### src/rtl/spi_pkg.sv
// Shared types and constants for the SPI slave responder.
package spi_pkg;

  typedef enum logic {
    SPI_IDLE   = 1'b0,
    SPI_ACTIVE = 1'b1
  } spi_slv_state_e;

  localparam int   SPI_BYTE_W    = 8;
  localparam logic SPI_IDLE_MISO = 1'b0;

endpackage

### src/rtl/spi_sync_edge.sv
// Multi-flop synchronizer with registered rise/fall pulses; edges are suppressed until the
// chain holds real samples so a pad level present at reset release is not seen as an edge.
module spi_sync_edge #(
  parameter int   SYNC_STAGES = 2,
  parameter logic RESET_VAL   = 1'b0
) (
  input  logic clk,
  input  logic reset,
  input  logic din,
  output logic rise,
  output logic fall
);

  logic [SYNC_STAGES-1:0] sync_r;
  logic [SYNC_STAGES:0]   vld_r;
  logic                   prev_r;
  logic                   rise_r;
  logic                   fall_r;

  // Synchronizer chain, previous-sample register and edge pulse registers.
  always_ff @(posedge clk or posedge reset) begin
    if (reset) begin
      sync_r <= {SYNC_STAGES{RESET_VAL}};
      vld_r  <= '0;
      prev_r <= RESET_VAL;
      rise_r <= 1'b0;
      fall_r <= 1'b0;
    end else begin
      sync_r <= {sync_r[SYNC_STAGES-2:0], din};
      vld_r  <= {vld_r[SYNC_STAGES-1:0], 1'b1};
      prev_r <= sync_r[SYNC_STAGES-1];
      rise_r <= vld_r[SYNC_STAGES] & sync_r[SYNC_STAGES-1] & ~prev_r;
      fall_r <= vld_r[SYNC_STAGES] & ~sync_r[SYNC_STAGES-1] & prev_r;
    end
  end

  assign rise = rise_r;
  assign fall = fall_r;

endmodule

### src/rtl/spi_slave_responder.sv
// SPI mode-0 slave core: oversampled SCLK/MOSI/n_SS, byte and word receive, one-entry TX buffer.
// Build option SPI_SLAVE_FRAME_ERR_EN enables the frame_err pulse on an aborted partial byte.
module spi_slave_responder
  import spi_pkg::*;
#(
  parameter int DATA_W      = SPI_BYTE_W,
  parameter int WORD_BYTES  = 2,
  parameter int SYNC_STAGES = 2
) (
  input  logic                         clk,
  input  logic                         reset,
  input  logic                         SCLK,
  input  logic                         MOSI,
  input  logic                         n_SS,
  output logic                         MISO,
  input  logic [DATA_W-1:0]            tx_data,
  input  logic                         tx_valid,
  output logic                         tx_ready,
  output logic [DATA_W-1:0]            rx_byte,
  output logic                         rx_byte_valid,
  output logic [DATA_W*WORD_BYTES-1:0] rx_word,
  output logic                         rx_word_valid,
  output logic                         busy,
  output logic                         frame_err
);

  localparam int WW  = DATA_W * WORD_BYTES;
  localparam int BW  = (DATA_W > 1) ? $clog2(DATA_W) : 1;
  localparam int BCW = (WORD_BYTES > 1) ? $clog2(WORD_BYTES) : 1;

  spi_slv_state_e         state_r, state_s;
  logic [BW-1:0]          bit_cnt_r, bit_cnt_s;
  logic [BCW-1:0]         byte_cnt_r, byte_cnt_s;
  logic [DATA_W-1:0]      rx_shift_r, rx_shift_s, rx_next_s;
  logic [DATA_W-1:0]      tx_shift_r, tx_shift_s, load_val_s;
  logic [WW-1:0]          word_acc_r, word_acc_s, acc_next_s;
  logic                   byte_done_r, byte_done_s;
  logic [DATA_W-1:0]      tx_buf_r, tx_buf_s;
  logic                   tx_full_r, tx_full_s, write_s, load_s;
  logic [DATA_W-1:0]      rx_byte_r, rx_byte_s;
  logic [WW-1:0]          rx_word_r, rx_word_s;
  logic                   rx_byte_valid_r, rx_byte_valid_s;
  logic                   rx_word_valid_r, rx_word_valid_s;
  logic                   frame_err_r, frame_err_s;
  logic                   miso_r, busy_r, tx_ready_r;
  logic [SYNC_STAGES-1:0] mosi_sync_r;
  logic                   mosi_s;
  logic                   sclk_rise_s, sclk_fall_s, ss_rise_s, ss_fall_s;

  spi_sync_edge #(.SYNC_STAGES(SYNC_STAGES), .RESET_VAL(1'b0)) u_sclk_sync (
    .clk(clk), .reset(reset), .din(SCLK), .rise(sclk_rise_s), .fall(sclk_fall_s)
  );

  spi_sync_edge #(.SYNC_STAGES(SYNC_STAGES), .RESET_VAL(1'b1)) u_ss_sync (
    .clk(clk), .reset(reset), .din(n_SS), .rise(ss_rise_s), .fall(ss_fall_s)
  );

  // MOSI only needs its level, sampled on synchronized SCLK rising edges.
  always_ff @(posedge clk or posedge reset) begin
    if (reset) begin
      mosi_sync_r <= '0;
    end else begin
      mosi_sync_r <= {mosi_sync_r[SYNC_STAGES-2:0], MOSI};
    end
  end

  assign mosi_s     = mosi_sync_r[SYNC_STAGES-1];
  assign rx_next_s  = {rx_shift_r[DATA_W-2:0], mosi_s};
  assign acc_next_s = (word_acc_r << DATA_W) | WW'(rx_next_s);
  assign load_val_s = tx_full_r ? tx_buf_r : '0;

  // Next-state and datapath decode for the frame FSM.
  always_comb begin
    state_s         = state_r;
    bit_cnt_s       = bit_cnt_r;
    byte_cnt_s      = byte_cnt_r;
    rx_shift_s      = rx_shift_r;
    tx_shift_s      = tx_shift_r;
    word_acc_s      = word_acc_r;
    byte_done_s     = byte_done_r;
    rx_byte_s       = rx_byte_r;
    rx_word_s       = rx_word_r;
    rx_byte_valid_s = 1'b0;
    rx_word_valid_s = 1'b0;
    frame_err_s     = 1'b0;
    load_s          = 1'b0;
    case (state_r)
      SPI_IDLE: begin
        if (ss_fall_s) begin
          state_s     = SPI_ACTIVE;
          load_s      = 1'b1;
          tx_shift_s  = load_val_s;
          bit_cnt_s   = '0;
          byte_cnt_s  = '0;
          byte_done_s = 1'b0;
        end else begin
          state_s = SPI_IDLE;
        end
      end
      SPI_ACTIVE: begin
        if (ss_rise_s) begin
          // Partial byte and partial word are dropped without any valid pulse.
          state_s     = SPI_IDLE;
          bit_cnt_s   = '0;
          byte_cnt_s  = '0;
          byte_done_s = 1'b0;
          rx_shift_s  = '0;
          word_acc_s  = '0;
`ifdef SPI_SLAVE_FRAME_ERR_EN
          frame_err_s = (bit_cnt_r != '0);
`endif
        end else if (sclk_rise_s) begin
          rx_shift_s = rx_next_s;
          if (bit_cnt_r == BW'(DATA_W - 1)) begin
            bit_cnt_s       = '0;
            rx_byte_s       = rx_next_s;
            rx_byte_valid_s = 1'b1;
            byte_done_s     = 1'b1;
            if (byte_cnt_r == BCW'(WORD_BYTES - 1)) begin
              byte_cnt_s      = '0;
              rx_word_s       = acc_next_s;
              rx_word_valid_s = 1'b1;
              word_acc_s      = '0;
            end else begin
              byte_cnt_s = byte_cnt_r + BCW'(1'b1);
              word_acc_s = acc_next_s;
            end
          end else begin
            bit_cnt_s = bit_cnt_r + BW'(1'b1);
          end
        end else if (sclk_fall_s) begin
          if (bit_cnt_r != '0) begin
            tx_shift_s = {tx_shift_r[DATA_W-2:0], 1'b0};
          end else if (byte_done_r) begin
            load_s     = 1'b1;
            tx_shift_s = load_val_s;
          end else begin
            load_s = 1'b0;
          end
        end else begin
          state_s = SPI_ACTIVE;
        end
      end
      default: begin
        state_s = SPI_IDLE;
      end
    endcase
  end

  assign write_s   = tx_valid & ~tx_full_r;
  assign tx_full_s = write_s | (tx_full_r & ~load_s);
  assign tx_buf_s  = write_s ? tx_data : tx_buf_r;

  // State, datapath and registered outputs.
  always_ff @(posedge clk or posedge reset) begin
    if (reset) begin
      state_r         <= SPI_IDLE;
      bit_cnt_r       <= '0;
      byte_cnt_r      <= '0;
      rx_shift_r      <= '0;
      tx_shift_r      <= '0;
      word_acc_r      <= '0;
      byte_done_r     <= 1'b0;
      tx_buf_r        <= '0;
      tx_full_r       <= 1'b0;
      rx_byte_r       <= '0;
      rx_word_r       <= '0;
      rx_byte_valid_r <= 1'b0;
      rx_word_valid_r <= 1'b0;
      frame_err_r     <= 1'b0;
      miso_r          <= SPI_IDLE_MISO;
      busy_r          <= 1'b0;
      tx_ready_r      <= 1'b1;
    end else begin
      state_r         <= state_s;
      bit_cnt_r       <= bit_cnt_s;
      byte_cnt_r      <= byte_cnt_s;
      rx_shift_r      <= rx_shift_s;
      tx_shift_r      <= tx_shift_s;
      word_acc_r      <= word_acc_s;
      byte_done_r     <= byte_done_s;
      tx_buf_r        <= tx_buf_s;
      tx_full_r       <= tx_full_s;
      rx_byte_r       <= rx_byte_s;
      rx_word_r       <= rx_word_s;
      rx_byte_valid_r <= rx_byte_valid_s;
      rx_word_valid_r <= rx_word_valid_s;
      frame_err_r     <= frame_err_s;
      miso_r          <= (state_s == SPI_ACTIVE) ? tx_shift_s[DATA_W-1] : SPI_IDLE_MISO;
      busy_r          <= (state_s == SPI_ACTIVE);
      tx_ready_r      <= ~tx_full_s;
    end
  end

  assign MISO          = miso_r;
  assign busy          = busy_r;
  assign tx_ready      = tx_ready_r;
  assign rx_byte       = rx_byte_r;
  assign rx_word       = rx_word_r;
  assign rx_byte_valid = rx_byte_valid_r;
  assign rx_word_valid = rx_word_valid_r;
  assign frame_err     = frame_err_r;

endmodule

### config.mk
export PLATFORM = asap7
export DESIGN_NAME = spi_slave_responder
export DESIGN_NICKNAME = d
export VERILOG_FILES = /design/src/rtl/spi_pkg.sv /design/src/rtl/spi_sync_edge.sv /design/src/rtl/spi_slave_responder.sv
export SDC_FILE = /design/constraint.sdc
export NUM_CORES = 1
export LEC_CHECK = 0
export ABC_AREA = 1
export BUFFER_PORTS_ARGS = -buffer_cell BUFx4_ASAP7_75t_R
export CAP_MARGIN = 20
export CELL_PAD_IN_SITES_DETAIL_PLACEMENT = 1
export CELL_PAD_IN_SITES_GLOBAL_PLACEMENT = 2
export CORE_ASPECT_RATIO = 1.1
export CORE_UTILIZATION = 44
export CORNER = BC
export CTS_CLUSTER_SIZE = 28
export DETAILED_ROUTE_END_ITERATION = 12
export HOLD_SLACK_MARGIN = 12.0
export PLACE_DENSITY_LB_ADDON = 0.25
export SYNTH_ARGS = -nofsm -noshare
export SYNTH_HDL_FRONTEND = slang
export SYNTH_SLANG_ARGS = --single-unit
### constraint.sdc
# times in ps, capacitances in fF
create_clock -name clk -period 596 [get_ports clk]
set_input_delay 89.4 -clock clk [delete_from_list [all_inputs] [get_ports clk]]
set_output_delay 89.4 -clock clk [all_outputs]
set_load 2 [all_outputs]
==> impl_results.md, run 1 <==
* Cell Area, Synth at 52.9 um^2
* Initial Utilization at 44.8%
* Final Critical Period at roughly 280 ps
* Largest net degree at the start of global routing at between 40 and 50
* Vias per inst at about 5.7
* Endpoints failing setup at 0
* Latest clock arrival within the worst-skew pair at about 47 ps
* Fraction of final layout cells sized beyond drive strength 1 at 18.8%
* PortBufs at 42
* Crit Reg-Reg Startpoint: u_ss_sync.rise
* Synth area leader: DFFASRHQNx1
* Final wirelength at around 840 um
* Cts bufs inserted at 9
* Final setup TNS at 0 ps
* 1st-pass router iterations at 3
* Most frequent cells in the layout: TIEHIx1, DFFASRHQNx1, INVx1, BUFx4, NOR2x1
* Global-route wire length before repair at ~1400 um
* HPWL after detailed placement at 627 um
* DR DRC count at 0
* Syn_area_per_cell at ~0.16 um^2
* Worst-path fanout max at 33
* Simple-gate portion of the synthesized area at approximately a fifth
* Clock Tree Buf Depth at 2
* Post-synth cell types at 26
* CTS tree: done
* Number of global-route vias before repair at 3115
* N_diodes at 0
* Area of the multi-input gates at 17.8 um^2
* Crit Path Class: register to register
* Yosys top cell area share at around three fifths
* Final Max Slew Viols at 0
* Register bit count reported by yosys at 81
* Crit path DAT at 310 ps
* CP endpoint kind: register
* PostCTS Resize Cnt at 0
* Min-delay src: mosi_sync_r[0]
* Buffer count from post-CTS setup fixing at 0
* Rows at 42
* DR vias at between 3000 and 4000
* FF-to-FF End: rx_word[3]
* Worst Skew at ~2.8 ps
* Final worst path period share at a little under half
* Power per standard cell area at ~7300 nW/um^2
* Area growth from synthesis to layout at 21.4%
* Hold EP: mosi_sync_r[1]
* Gate Count Post-Synth at 336
* Global route overflow at 0
* Chip width at about 12 um
* Max Cap Viol at 0
* Core area at ~120 um^2
* Worst Path Required at about 630 ps
* Fillers at ~810
* Reg2reg path depth at 5
* Max frequency at between 3000 and 4000 MHz
* Gpl congestion at approximately 0.55
* CTS clock-pin slew for the worst setup and hold paths at around 18 ps
* GRT Util Overall at between 6 and 7%
* Worst vdd ir at roughly 2300 uV
* Final-report hold violation count at 0
* Storage element area at around 31 um^2
* Average wire per standard cell at around 1.5 um
* Area contributors post-synth: DFFASRHQNx1, NOR2x1, INVx1, AO21x1, OAI21x1
* Sequential share of the synthesized area at between 50% and 60%
* RSZ-0062 raised after global routing: no
* Clock tree sinks at 81
* Crit path launch type: register
* H-tree Lvls at 3
* Post-synthesis adder-cell area fraction at 0%
* Die H at 13.5 um
* Worst-Margin Slew at ~150 ps
* Status: finished clean
* Slew headroom at a little over half
* Final core utilization at 54.4%
* Combinational family with the most area after synthesis: simple AND/OR/NAND/NOR gates
* Initial drt markers at 90
* Layout net count at 473
* Commonest non-fill, non-tap cell in the layout: TIEHIx1
* Compound-Gate Fraction of Synth Area at a little over an eighth
* Synthesized-area fraction occupied by xor and xnor cells at 0%
* Hold Path Cell Cnt at 1
* R2R setup slack at 318 ps
* Synth warn at 1
* Hold Crit Class: register to register
* Die area at 168 um^2
* Lkg Pwr at 0.0285 uW
* CTS root buf: BUFx4
* Post-CTS Hold Fix Bufs at 0
* Antenna-violating nets left at 0
* IO Count at 44
## worst max-delay path, cell delays in order, from the launching register on
cell	delay, ps
DFFASRHQNx1	75
AND3x4	38
AND2x2	37
NAND2x2	69
NAND2x1	17
OAI21x1	9
## synth_stat cells (all sizes together)
master and count:
NAND3 7, NOR3 6, AND3 16, AND2 10
OA21 2, AO32 7, NOR2 40, AOI21 8
TIELO 1, TIEHI 1, OAI22 1, BUF 12
INV 69, DFFASRHQN 81, AO21 30, NAND2 24
OAI21 21
## flip-flops by register name, indices dropped and copies added, names as in the netlist, 2 cells and up
signal / count
rx_shift_r: 7
bit_cnt_r: 3
word_acc_r: 8
mosi_sync_r: 2
tx_shift_r: 8
tx_buf_r: 8
u_sclk_sync.sync_r: 2
u_sclk_sync.vld_r: 3
rx_word: 16
u_ss_sync.sync_r: 2
rx_byte: 8
## per-layer routing
metal / GRT usage (%) / vias to the layer above / wire length, um
M4: 1.86 / 35 / 45
M6: 0 / 0 / 0
M2: 12.6 / 1765 / 296
M5: 3.08 / 0 / 33
M3: 14.6 / 102 / 468
M1: - / 1203 / -
M7: 0 / - / 0
## power breakdown
group	switching, uW	internal (uW)
clock network	70.5	90.4
registers	23.6	180
logic	60.1	42.1
## how the worst max path moves through the flow
stage                         from          to  slack, ps  depth (start not counted)
finish              u_ss_sync.rise  rx_word[3]        318                          5
global route        u_ss_sync.rise  rx_word[3]        311                          5
CTS                 u_ss_sync.rise  rx_word[3]        321                          5
detailed placement  u_ss_sync.rise  rx_word[3]        324                          5
global placement    u_ss_sync.rise  rx_word[3]        330                          5
floorplan                    reset    tx_ready        290                          1
## final cells by class
| class | count | share of cell area, % |
|---|---|---|
| well taps | 84 | 3.81 |
| clock inverters | 2 | 0.249 |
| repair buffers | 43 | 6.80 |
| tie cells | 83 | 5.65 |
| flip-flops and latches | 81 | 47.8 |
| multi-input cells | 172 | 27.7 |
| inverters | 69 | 4.90 |
| clock buffers | 14 | 3.15 |
## cells by family after synthesis
family | after synthesis
buffers and inverters | 81
AOI/OAI and AO/OA | 69
other | 2
and+or+nand+nor | 103
DFF | 81
## stage by stage
stage | total power, uW | hold WS [ps] | instances | cell area [um^2] | setup WS [ps]
2_1_floorplan | 294 | 30.8 | 417 | 56.5 | 290
3_3_place_gp | 309 | 30.9 | 532 | 62.1 | 330
3_5_place_dp | 310 | 31.3 | 532 | 62.1 | 324
4_1_cts | 470 | 29.8 | 548 | 64.3 | 321
5_1_grt | 481 | 31.5 | 548 | 64.3 | 311
6_report | 466 | 29.3 | 548 | 64.3 | 318
No activity file was read; power rests on OpenSTA's default activity.
==> run 2, diff against run 1 <==
--- a/config.mk
+++ b/config.mk
@@ -5,13 +5,13 @@
 export SDC_FILE = /design/constraint.sdc
 export NUM_CORES = 1
 export LEC_CHECK = 0
-export ABC_AREA = 1
+export ABC_AREA = 0
 export BUFFER_PORTS_ARGS = -buffer_cell BUFx4_ASAP7_75t_R
 export CAP_MARGIN = 20
 export CELL_PAD_IN_SITES_DETAIL_PLACEMENT = 1
 export CELL_PAD_IN_SITES_GLOBAL_PLACEMENT = 2
 export CORE_ASPECT_RATIO = 1.1
-export CORE_UTILIZATION = 44
+export CORE_UTILIZATION = 37
 export CORNER = BC
 export CTS_CLUSTER_SIZE = 28
 export DETAILED_ROUTE_END_ITERATION = 12
==> constraint.sdc (replaced) <==
# times in ps, capacitances in fF
create_clock -name clk -period 240 [get_ports clk]
set_input_delay 36 -clock clk [delete_from_list [all_inputs] [get_ports clk]]
set_output_delay 36 -clock clk [all_outputs]
set_load 2 [all_outputs]
==> run 2 against run 1 <==
Critical path depth down 3. Combinational power rose to 3.2 times the previous value. Power rose to 2.7 times the previous value. Area after synthesis down 2.3%. Clock skew up 0.55 ps.
==> impl_results.md, run 2 <==
* Clock Tree Buf Depth at 2 (unchanged)
* Global route overflow at 0 (unchanged)
* Switch share at 31.6% (was 33.1%)
* Largest net degree at the start of global routing at 46 (was 47)
* Crit path DAT at 166 ps (was 310 ps)
* Power per standard cell area at 19700 nW/um^2 (was 7260 nW/um^2)
* Most frequent cells in the layout: TIEHIx1, DFFASRHQNx1, INVx1, BUFx4, NAND2x1 (was TIEHIx1, DFFASRHQNx1, INVx1, BUFx4, NOR2x1)
* RSZ-0062 raised after global routing: no (unchanged)
* Antenna-violating nets left at 0 (unchanged)
* Post-place setup slack at 42.7 ps (was 324 ps)
* Worst Path Required at 204 ps (was 628 ps)
* Clk network pwr share at 31.5% (was 34.5%)
* Asr flop ratio synth at 100% (unchanged)
* Gate Count Post-Synth at 324 (was 336)
* Average wire per standard cell at 1.59 um (was 1.54 um)
* Crit Path Class: register to output port (was register to register)
* Synth cell count leaders: DFFASRHQNx1, INVx1, NAND2x1 (was DFFASRHQNx1, INVx1, NOR2x1)
* Gpl congestion at 0.513 (was 0.545)
* Placed instance area at 61.0 um^2 (was 62.1 um^2)
* Vias per inst at 5.61 (was 5.67)
* Layout net count at 477 (was 473)
* Fillers at 905 (was 807)
* CP endpoint kind: output port (was register)
* Total power at 1270 uW (was 466 uW)
* Area contributors post-synth: DFFASRHQNx1, INVx1, OA21x2, AOI21x1, NAND2x1 (was DFFASRHQNx1, NOR2x1, INVx1, AO21x1, OAI21x1)
* Final worst setup slack at 37.7 ps (was 318 ps)
* Final wirelength at 886 um (was 843 um)
* Worst-Margin Slew at 75.1 ps (was 151 ps)
* Worst Skew at 3.37 ps (was 2.83 ps)
* Design area at 64.5 um^2 (was 64.3 um^2)
* GRT Util Overall at 6.05% (was 6.59%)
* Hold Crit Class: input port to register (was register to register)
* N_diodes at 0 (unchanged)
* Final Max Slew Viols at 0 (unchanged)
* Initial Utilization at 37.9% (was 44.8%)
* CTS tree: done (unchanged)
* Synth warn at 1 (unchanged)
* Most common cell in the netlist: DFFASRHQNx1 (unchanged)
* M2 Track Usage GR at 12.1% (was 12.6%)
* Clock tree sinks at 81 (unchanged)
* Max reg flops at 16 (unchanged)
* Max frequency at approximately 4900 MHz
* Syn_area_per_cell at 0.160 um^2 (was 0.158 um^2)
* Number of global-route vias before repair at 3240 (was 3115)
* Prevailing post-synth register cell: DFFASRHQNx1 (unchanged)
* Net Sw Power at 401 uW (was 154 uW)
* HPWL after detailed placement at 639 um (was 627 um)
* Worst-path fanout max at 8 (was 33)
* Fraction of final layout cells sized beyond drive strength 1 at 28.4% (was 18.8%)
* Area growth from synthesis to layout at 24.7% (was 21.4%)
* Chip width at 13.3 um (was 12.5 um)
* Lkg Pwr at 0.0295 uW (was 0.0285 uW)
* H-tree Lvls at 3 (unchanged)
* Cts bufs inserted at 9 (unchanged)
* Commonest non-fill, non-tap cell in the layout: TIEHIx1 (unchanged)
* DR vias at 3132 (was 3105)
* Global route hottest layer: M3 (unchanged)
* CP peak stage delay at 61 ps (was 75 ps)
* Initial drt markers at 52 (was 90)
* CTS clock-pin slew for the worst setup and hold paths at 20 ps (was 18 ps)
* Worst path cell trace: INVx1, BUFx4 (was AND3x4, AND2x2, NAND2x2, NAND2x1, OAI21x1)
* Final setup TNS at 0 ps (unchanged)
* Int Power at 869 uW (was 312 uW)
* Final worst path period share at 84.3%
* Combinational power share at 25.5% (was 21.9%)
* CTS root buf: BUFx4 (unchanged)
* Yosys top cell area share at 59.4% (was 58.0%)
* Die H at 14.4 um (was 13.5 um)
* PortBufs at 42 (unchanged)
* Worst vdd ir at 6430 uV (was 2250 uV)
* Endpoints failing setup at 0 (unchanged)
* Cell Area, Synth at 51.7 um^2 (was 52.9 um^2)
* M3 usage at 13.2% (was 14.6%)
* Synth area leader: DFFASRHQNx1 (unchanged)
* Post-synth cell types at 29 (was 26)
* Global-route wire length before repair at 1500 um (was 1420 um)
* Highest-delay cell along the critical path: DFFASRHQNx1 (unchanged)
* Final-report hold violation count at 0 (unchanged)
* 1st-pass router iterations at 4 (was 3)
* Rows at 45 (was 42)
* DR DRC count at 0 (unchanged)
* Routing usage on M4 at 2.15% (was 1.86%)
* Core area at 136 um^2 (was 118 um^2)
* Sequential share of the synthesized area at 59.4% (was 58.0%)
* Slew headroom at 76.5% (was 52.8%)
* Latest clock arrival within the worst-skew pair at 47 ps (about the same)
* Register bit count reported by yosys at 81 (unchanged)
* Final Critical Period at roughly 200 ps
* IO Count at 44 (unchanged)
* Status: finished clean (unchanged)
* Max Cap Viol at 0 (unchanged)
* Crit path launch type: register (unchanged)
* Die area at 191 um^2 (was 168 um^2)
* Sequential power share at 43.0% (was 43.6%)
-- run 2: worst paths after layout --
path / start / slack (ps) / depth (start not counted) / end
setup / recovery: busy / 38 / 2 / busy
setup reg to reg: bit_cnt_r[1] / 40 / 5 / rx_word[0]
hold reg to reg: u_ss_sync.sync_r[0] / 30 / 1 / u_ss_sync.sync_r[1]
min in group asynchronous: reset / 24 / 4 / tx_buf_r[1]
hold / removal: n_SS / 15 / 3 / u_ss_sync.sync_r[0]
max in group asynchronous: reset / 157 / 5 / u_ss_sync.sync_r[1]
-- run 2: layer usage --
metal | up-vias | part of all wire [%] | wire length [um]
M1 | 1234 | - | -
M7 | - | 0 | 0
M5 | 0 | 2.4 | 21
M4 | 25 | 5.1 | 45
M6 | 0 | 0 | 0
M3 | 97 | 55 | 483
M2 | 1776 | 38 | 335
-- run 2: layout make-up --
cell class | instances | area [um^2] | share of cell area (%)
tap | 90 | 2.62 | 4.07
sequential | 81 | 30.7 | 47.6
timing repair buffer | 68 | 6.42 | 9.95
clock buffer | 14 | 2.03 | 3.14
clock inverter | 2 | 0.160 | 0.249
inverter | 57 | 2.62 | 4.07
tie | 83 | 3.63 | 5.63
multi-input combinational | 163 | 16.3 | 25.3
-- run 2: cells by family (layout without fill, tap and decap cells) --
logic type / Yosys count / count (layout) / synth area share, %
and+or+nand+nor: 85 / 85 / 15.0
DFF: 81 / 81 / 59.4
AOI/OAI and AO/OA: 78 / 78 / 16.5
buffers and inverters: 78 / 141 / 8.97
other: 2 / 83 / 0.169
-- run 2: repair_timing --
| action | 4_1_cts | 5_1_grt |
|---|---|---|
| hold buffers | 17 | 1 |
| setup endpoints to repair | 0 | 0 |
| setup buffers | 0 | 0 |
| hold endpoints to repair | 22 | 1 |
| gates resized for setup | 0 | 0 |
-- run 2: metrics by stage --
| step | hold WS (ps) | std cells | utilization [%] |
|---|---|---|---|
| after CTS | 12.9 | 557 | 47.2 |
| after detailed placement | 31.7 | 524 | 44.7 |
| after floorplan | 26.0 | 405 | - |
| after global placement | 31.1 | 524 | 44.7 |
| final | 14.7 | 558 | 47.2 |
| after global routing | 12.6 | 558 | 47.2 |
-- run 2: worst max-delay path: cells and delay by family, from the launching register on --
family,cells,cell delay [ps]
buf+inv,2,57
flops,1,61
-- run 2: power by group through the flow --
| stage | Clock (uW) | Combinational (uW) | Sequential [uW] |
|---|---|---|---|
| after floorplan | 0 | 302 | 530 |
| after global placement | 0 | 315 | 557 |
| after detailed placement | 0 | 317 | 559 |
| after CTS | 406 | 325 | 548 |
| after global routing | 420 | 342 | 552 |
| final | 400 | 324 | 546 |
==> run 3, diff against run 2 <==
--- a/config.mk
+++ b/config.mk
@@ -5,7 +5,7 @@
 export SDC_FILE = /design/constraint.sdc
 export NUM_CORES = 1
 export LEC_CHECK = 0
-export ABC_AREA = 0
+export ABC_AREA = 1
 export BUFFER_PORTS_ARGS = -buffer_cell BUFx4_ASAP7_75t_R
 export CAP_MARGIN = 20
 export CELL_PAD_IN_SITES_DETAIL_PLACEMENT = 1
==> constraint.sdc (replaced) <==
# times in ps, capacitances in fF
create_clock -name clk -period 170 [get_ports clk]
set_input_delay 25.5 -clock clk [delete_from_list [all_inputs] [get_ports clk]]
set_output_delay 25.5 -clock clk [all_outputs]
set_load 2 [all_outputs]
==> run 3 against run 2 <==
The run now ends with negative setup slack unresolved. Sequential share of layout area fell by 4.8 points. Final cell count rose by 12%. First-iteration DRC count rose by 63%. Via count rose by 8.3%. Core utilization rose by 3.7 points. Power rose by 30%. Combinational power rose by 48%. Sequential power rose by 31%. Highest routed layer unchanged. Largest cell class unchanged. Setup slack got worse by 41 ps. Final area rose by 11%.
==> impl_results.md, run 3 (synthesis results as in run 1) <==
* Status: finished with violations (was finished clean)
* Failing checks: negative setup slack
* HPWL after detailed placement at 676 um (was 639 um)
* GRT Util Overall at 6.63% (was 6.05%)
* Initial Utilization at 37.6% (was 37.9%)
* CTS clock-pin slew for the worst setup and hold paths at 19 ps (was 20 ps)
* Crit path DAT at 207 ps (was 166 ps)
* Highest-delay cell along the critical path: DFFASRHQNx1 (unchanged)
* Worst Path Required at 204 ps (about the same)
* Final worst setup slack at -2.98 ps (was 37.7 ps)
* Worst path cell trace: NOR2x1, AND2x2, AND2x4, NAND2x2, BUFx6f, NAND2x1, OAI21x1 (was INVx1, BUFx4)
* Global-route wire length before repair at 1640 um (was 1500 um)
* Crit path launch type: register (unchanged)
* Crit Path Class: register to register (was register to output port)
* CP peak stage delay at 54 ps (was 61 ps)
* Core area at 141 um^2 (was 136 um^2)
* N_diodes at 0 (unchanged)
* Final wirelength at 948 um (was 886 um)
* Total power at 1650 uW (was 1270 uW)
* Commonest non-fill, non-tap cell in the layout: TIEHIx1 (unchanged)
* Max frequency at a little under 6000 MHz
* Number of global-route vias before repair at 3477 (was 3240)
* Routing usage on M4 at 1.76% (was 2.15%)
* Area growth from synthesis to layout at 35.6% (was 24.7%)
* Die area at 195 um^2 (was 191 um^2)
* Placed cells at 568 (was 524)
* Final worst path period share at 102%
* Latest clock arrival within the worst-skew pair at 48 ps (was 47 ps)
* RSZ-0062 raised after global routing: yes (was no)
* Endpoints failing setup at 16 (was 0)
* Hold Crit Class: input port to register (unchanged)
* Antenna-violating nets left at 0 (unchanged)
* M2 Track Usage GR at 13.7% (was 12.1%)
* Final-report hold violation count at 0 (unchanged)
* Worst-Margin Slew at 59.9 ps (was 75.1 ps)
* IO Count at 44 (unchanged)
* CP endpoint kind: register (was output port)
* Global route overflow at 0 (unchanged)
* M3 usage at 13.9% (was 13.2%)
* Worst vdd ir at 5780 uV (was 6430 uV)
* 1st-pass router iterations at 2 (was 4)
* CP bufs+invs at 1 (was 2)
* Initial drt markers at 85 (was 52)
* Global route hottest layer: M3 (unchanged)
* Layout net count at 544 (was 477)
* Die H at 14.5 um (was 14.4 um)
* Worst-path fanout max at 6 (was 8)
* Vias per inst at 5.41 (was 5.61)
* Fin cells at 627 (was 558)
* Cts bufs inserted at 9 (unchanged)
* Max reg flops at 16 (unchanged)
* CTS tree: done (unchanged)
* Max Cap Viol at 0 (unchanged)
* Power per standard cell area at 23000 nW/um^2 (was 19700 nW/um^2)
* Fraction of final layout cells sized beyond drive strength 1 at 31.8% (was 28.4%)
* Most frequent cells in the layout: TIEHIx1, DFFASRHQNx1, INVx1, BUFx4, BUFx2 (was TIEHIx1, DFFASRHQNx1, INVx1, BUFx4, NAND2x1)
* Chip width at 13.4 um (was 13.3 um)
* Average wire per standard cell at 1.51 um (was 1.59 um)
* Worst Skew at 2.67 ps (was 3.37 ps)
* H-tree Lvls at 3 (unchanged)
* PortBufs at 42 (unchanged)
* Delay-heaviest family, CP: simple AND/OR/NAND/NOR gates (was flip-flops)
* DR vias at 3392 (was 3132)
* Clock Tree Buf Depth at 2 (unchanged)
* Final Max Slew Viols at 0 (unchanged)
* Lkg Pwr at 0.0366 uW (was 0.0295 uW)
* Gpl congestion at 0.541 (was 0.513)
* Largest net degree at the start of global routing at 54 (was 46)
* Rows at 46 (was 45)
* Clock tree sinks at 81 (unchanged)
* DR DRC count at 0 (unchanged)
* Slew headroom at 81.3% (was 76.5%)
* Final Critical Period at between 150 and 200 ps
* CTS root buf: BUFx4 (unchanged)
[run 3: power by group]
group | switching [uW] | leakage (uW) | internal, uW | total, uW
logic | 238 | 0.0266 | 241 | 479
clock network | 265 | 0.00132 | 194 | 459
registers | 85.5 | 0.00864 | 629 | 715
[run 3: cell type report]
class / instances / area (um^2)
Inverter: 69 / 3.19
Tap cell: 92 / 2.68
Sequential cell: 81 / 30.7
Fill cell: 950 / 69.1
Clock buffer: 11 / 1.22
Tie cell: 83 / 3.63
Clock inverter: 5 / 0.467
Multi-Input combinational cell: 172 / 18.9
Timing Repair Buffer: 114 / 11.0
[run 3: repair_timing]
| item | in CTS | in global routing |
|---|---|---|
| pin swaps | 8 | 3 |
| hold buffers | 32 | 2 |
| hold endpoints to repair | 22 | 2 |
| setup buffers | 3 | 2 |
| gates cloned | 3 | 1 |
| endpoints found under the setup margin | 17 | 31 |
| gates resized for setup | 6 | 7 |
[run 3: worst min-delay path: stages]
cell and delay, ps:
BUFx2 10, BUFx2 12, BUFx4 17, BUFx2 13
[run 3: stage by stage]
step	hold slack [ps]	setup WS, ps	setup TNS [ps]	area [um^2]	util (%)
6_report	16.3	-2.98	-26.2	71.8	51.0
5_1_grt	12.1	-8.81	-177	71.8	51.0
4_1_cts	12.7	-3.31	-41.1	70.9	50.4
3_5_place_dp	31.4	-1.30	-5.41	66.1	46.9
3_3_place_gp	31.1	2.68	0	66.1	46.9
2_1_floorplan	15.5	-17.8	-374	57.5	-
[run 3: path summary, 6_finish.rpt]
path	startpoint	to	slack [ps]	depth (start not counted)
max in group asynchronous	reset	rx_byte_valid	95	6
max	bit_cnt_r[0]	rx_word[14]	-3	7
min in group asynchronous	reset	u_ss_sync.sync_r[1]	21	5
min reg2reg	mosi_sync_r[0]	mosi_sync_r[1]	31	1
max reg2reg	bit_cnt_r[0]	rx_word[14]	-3	7
min	MOSI	mosi_sync_r[0]	16	4
[run 3: routing by layer]
layer,part of all wire [%],up-vias,wire (um)
M7,0,-,0
M6,0,0,0
M5,3.7,0,35
M4,4.4,35,42
M3,54,104,512
M2,38,1909,358
M1,-,1344,-
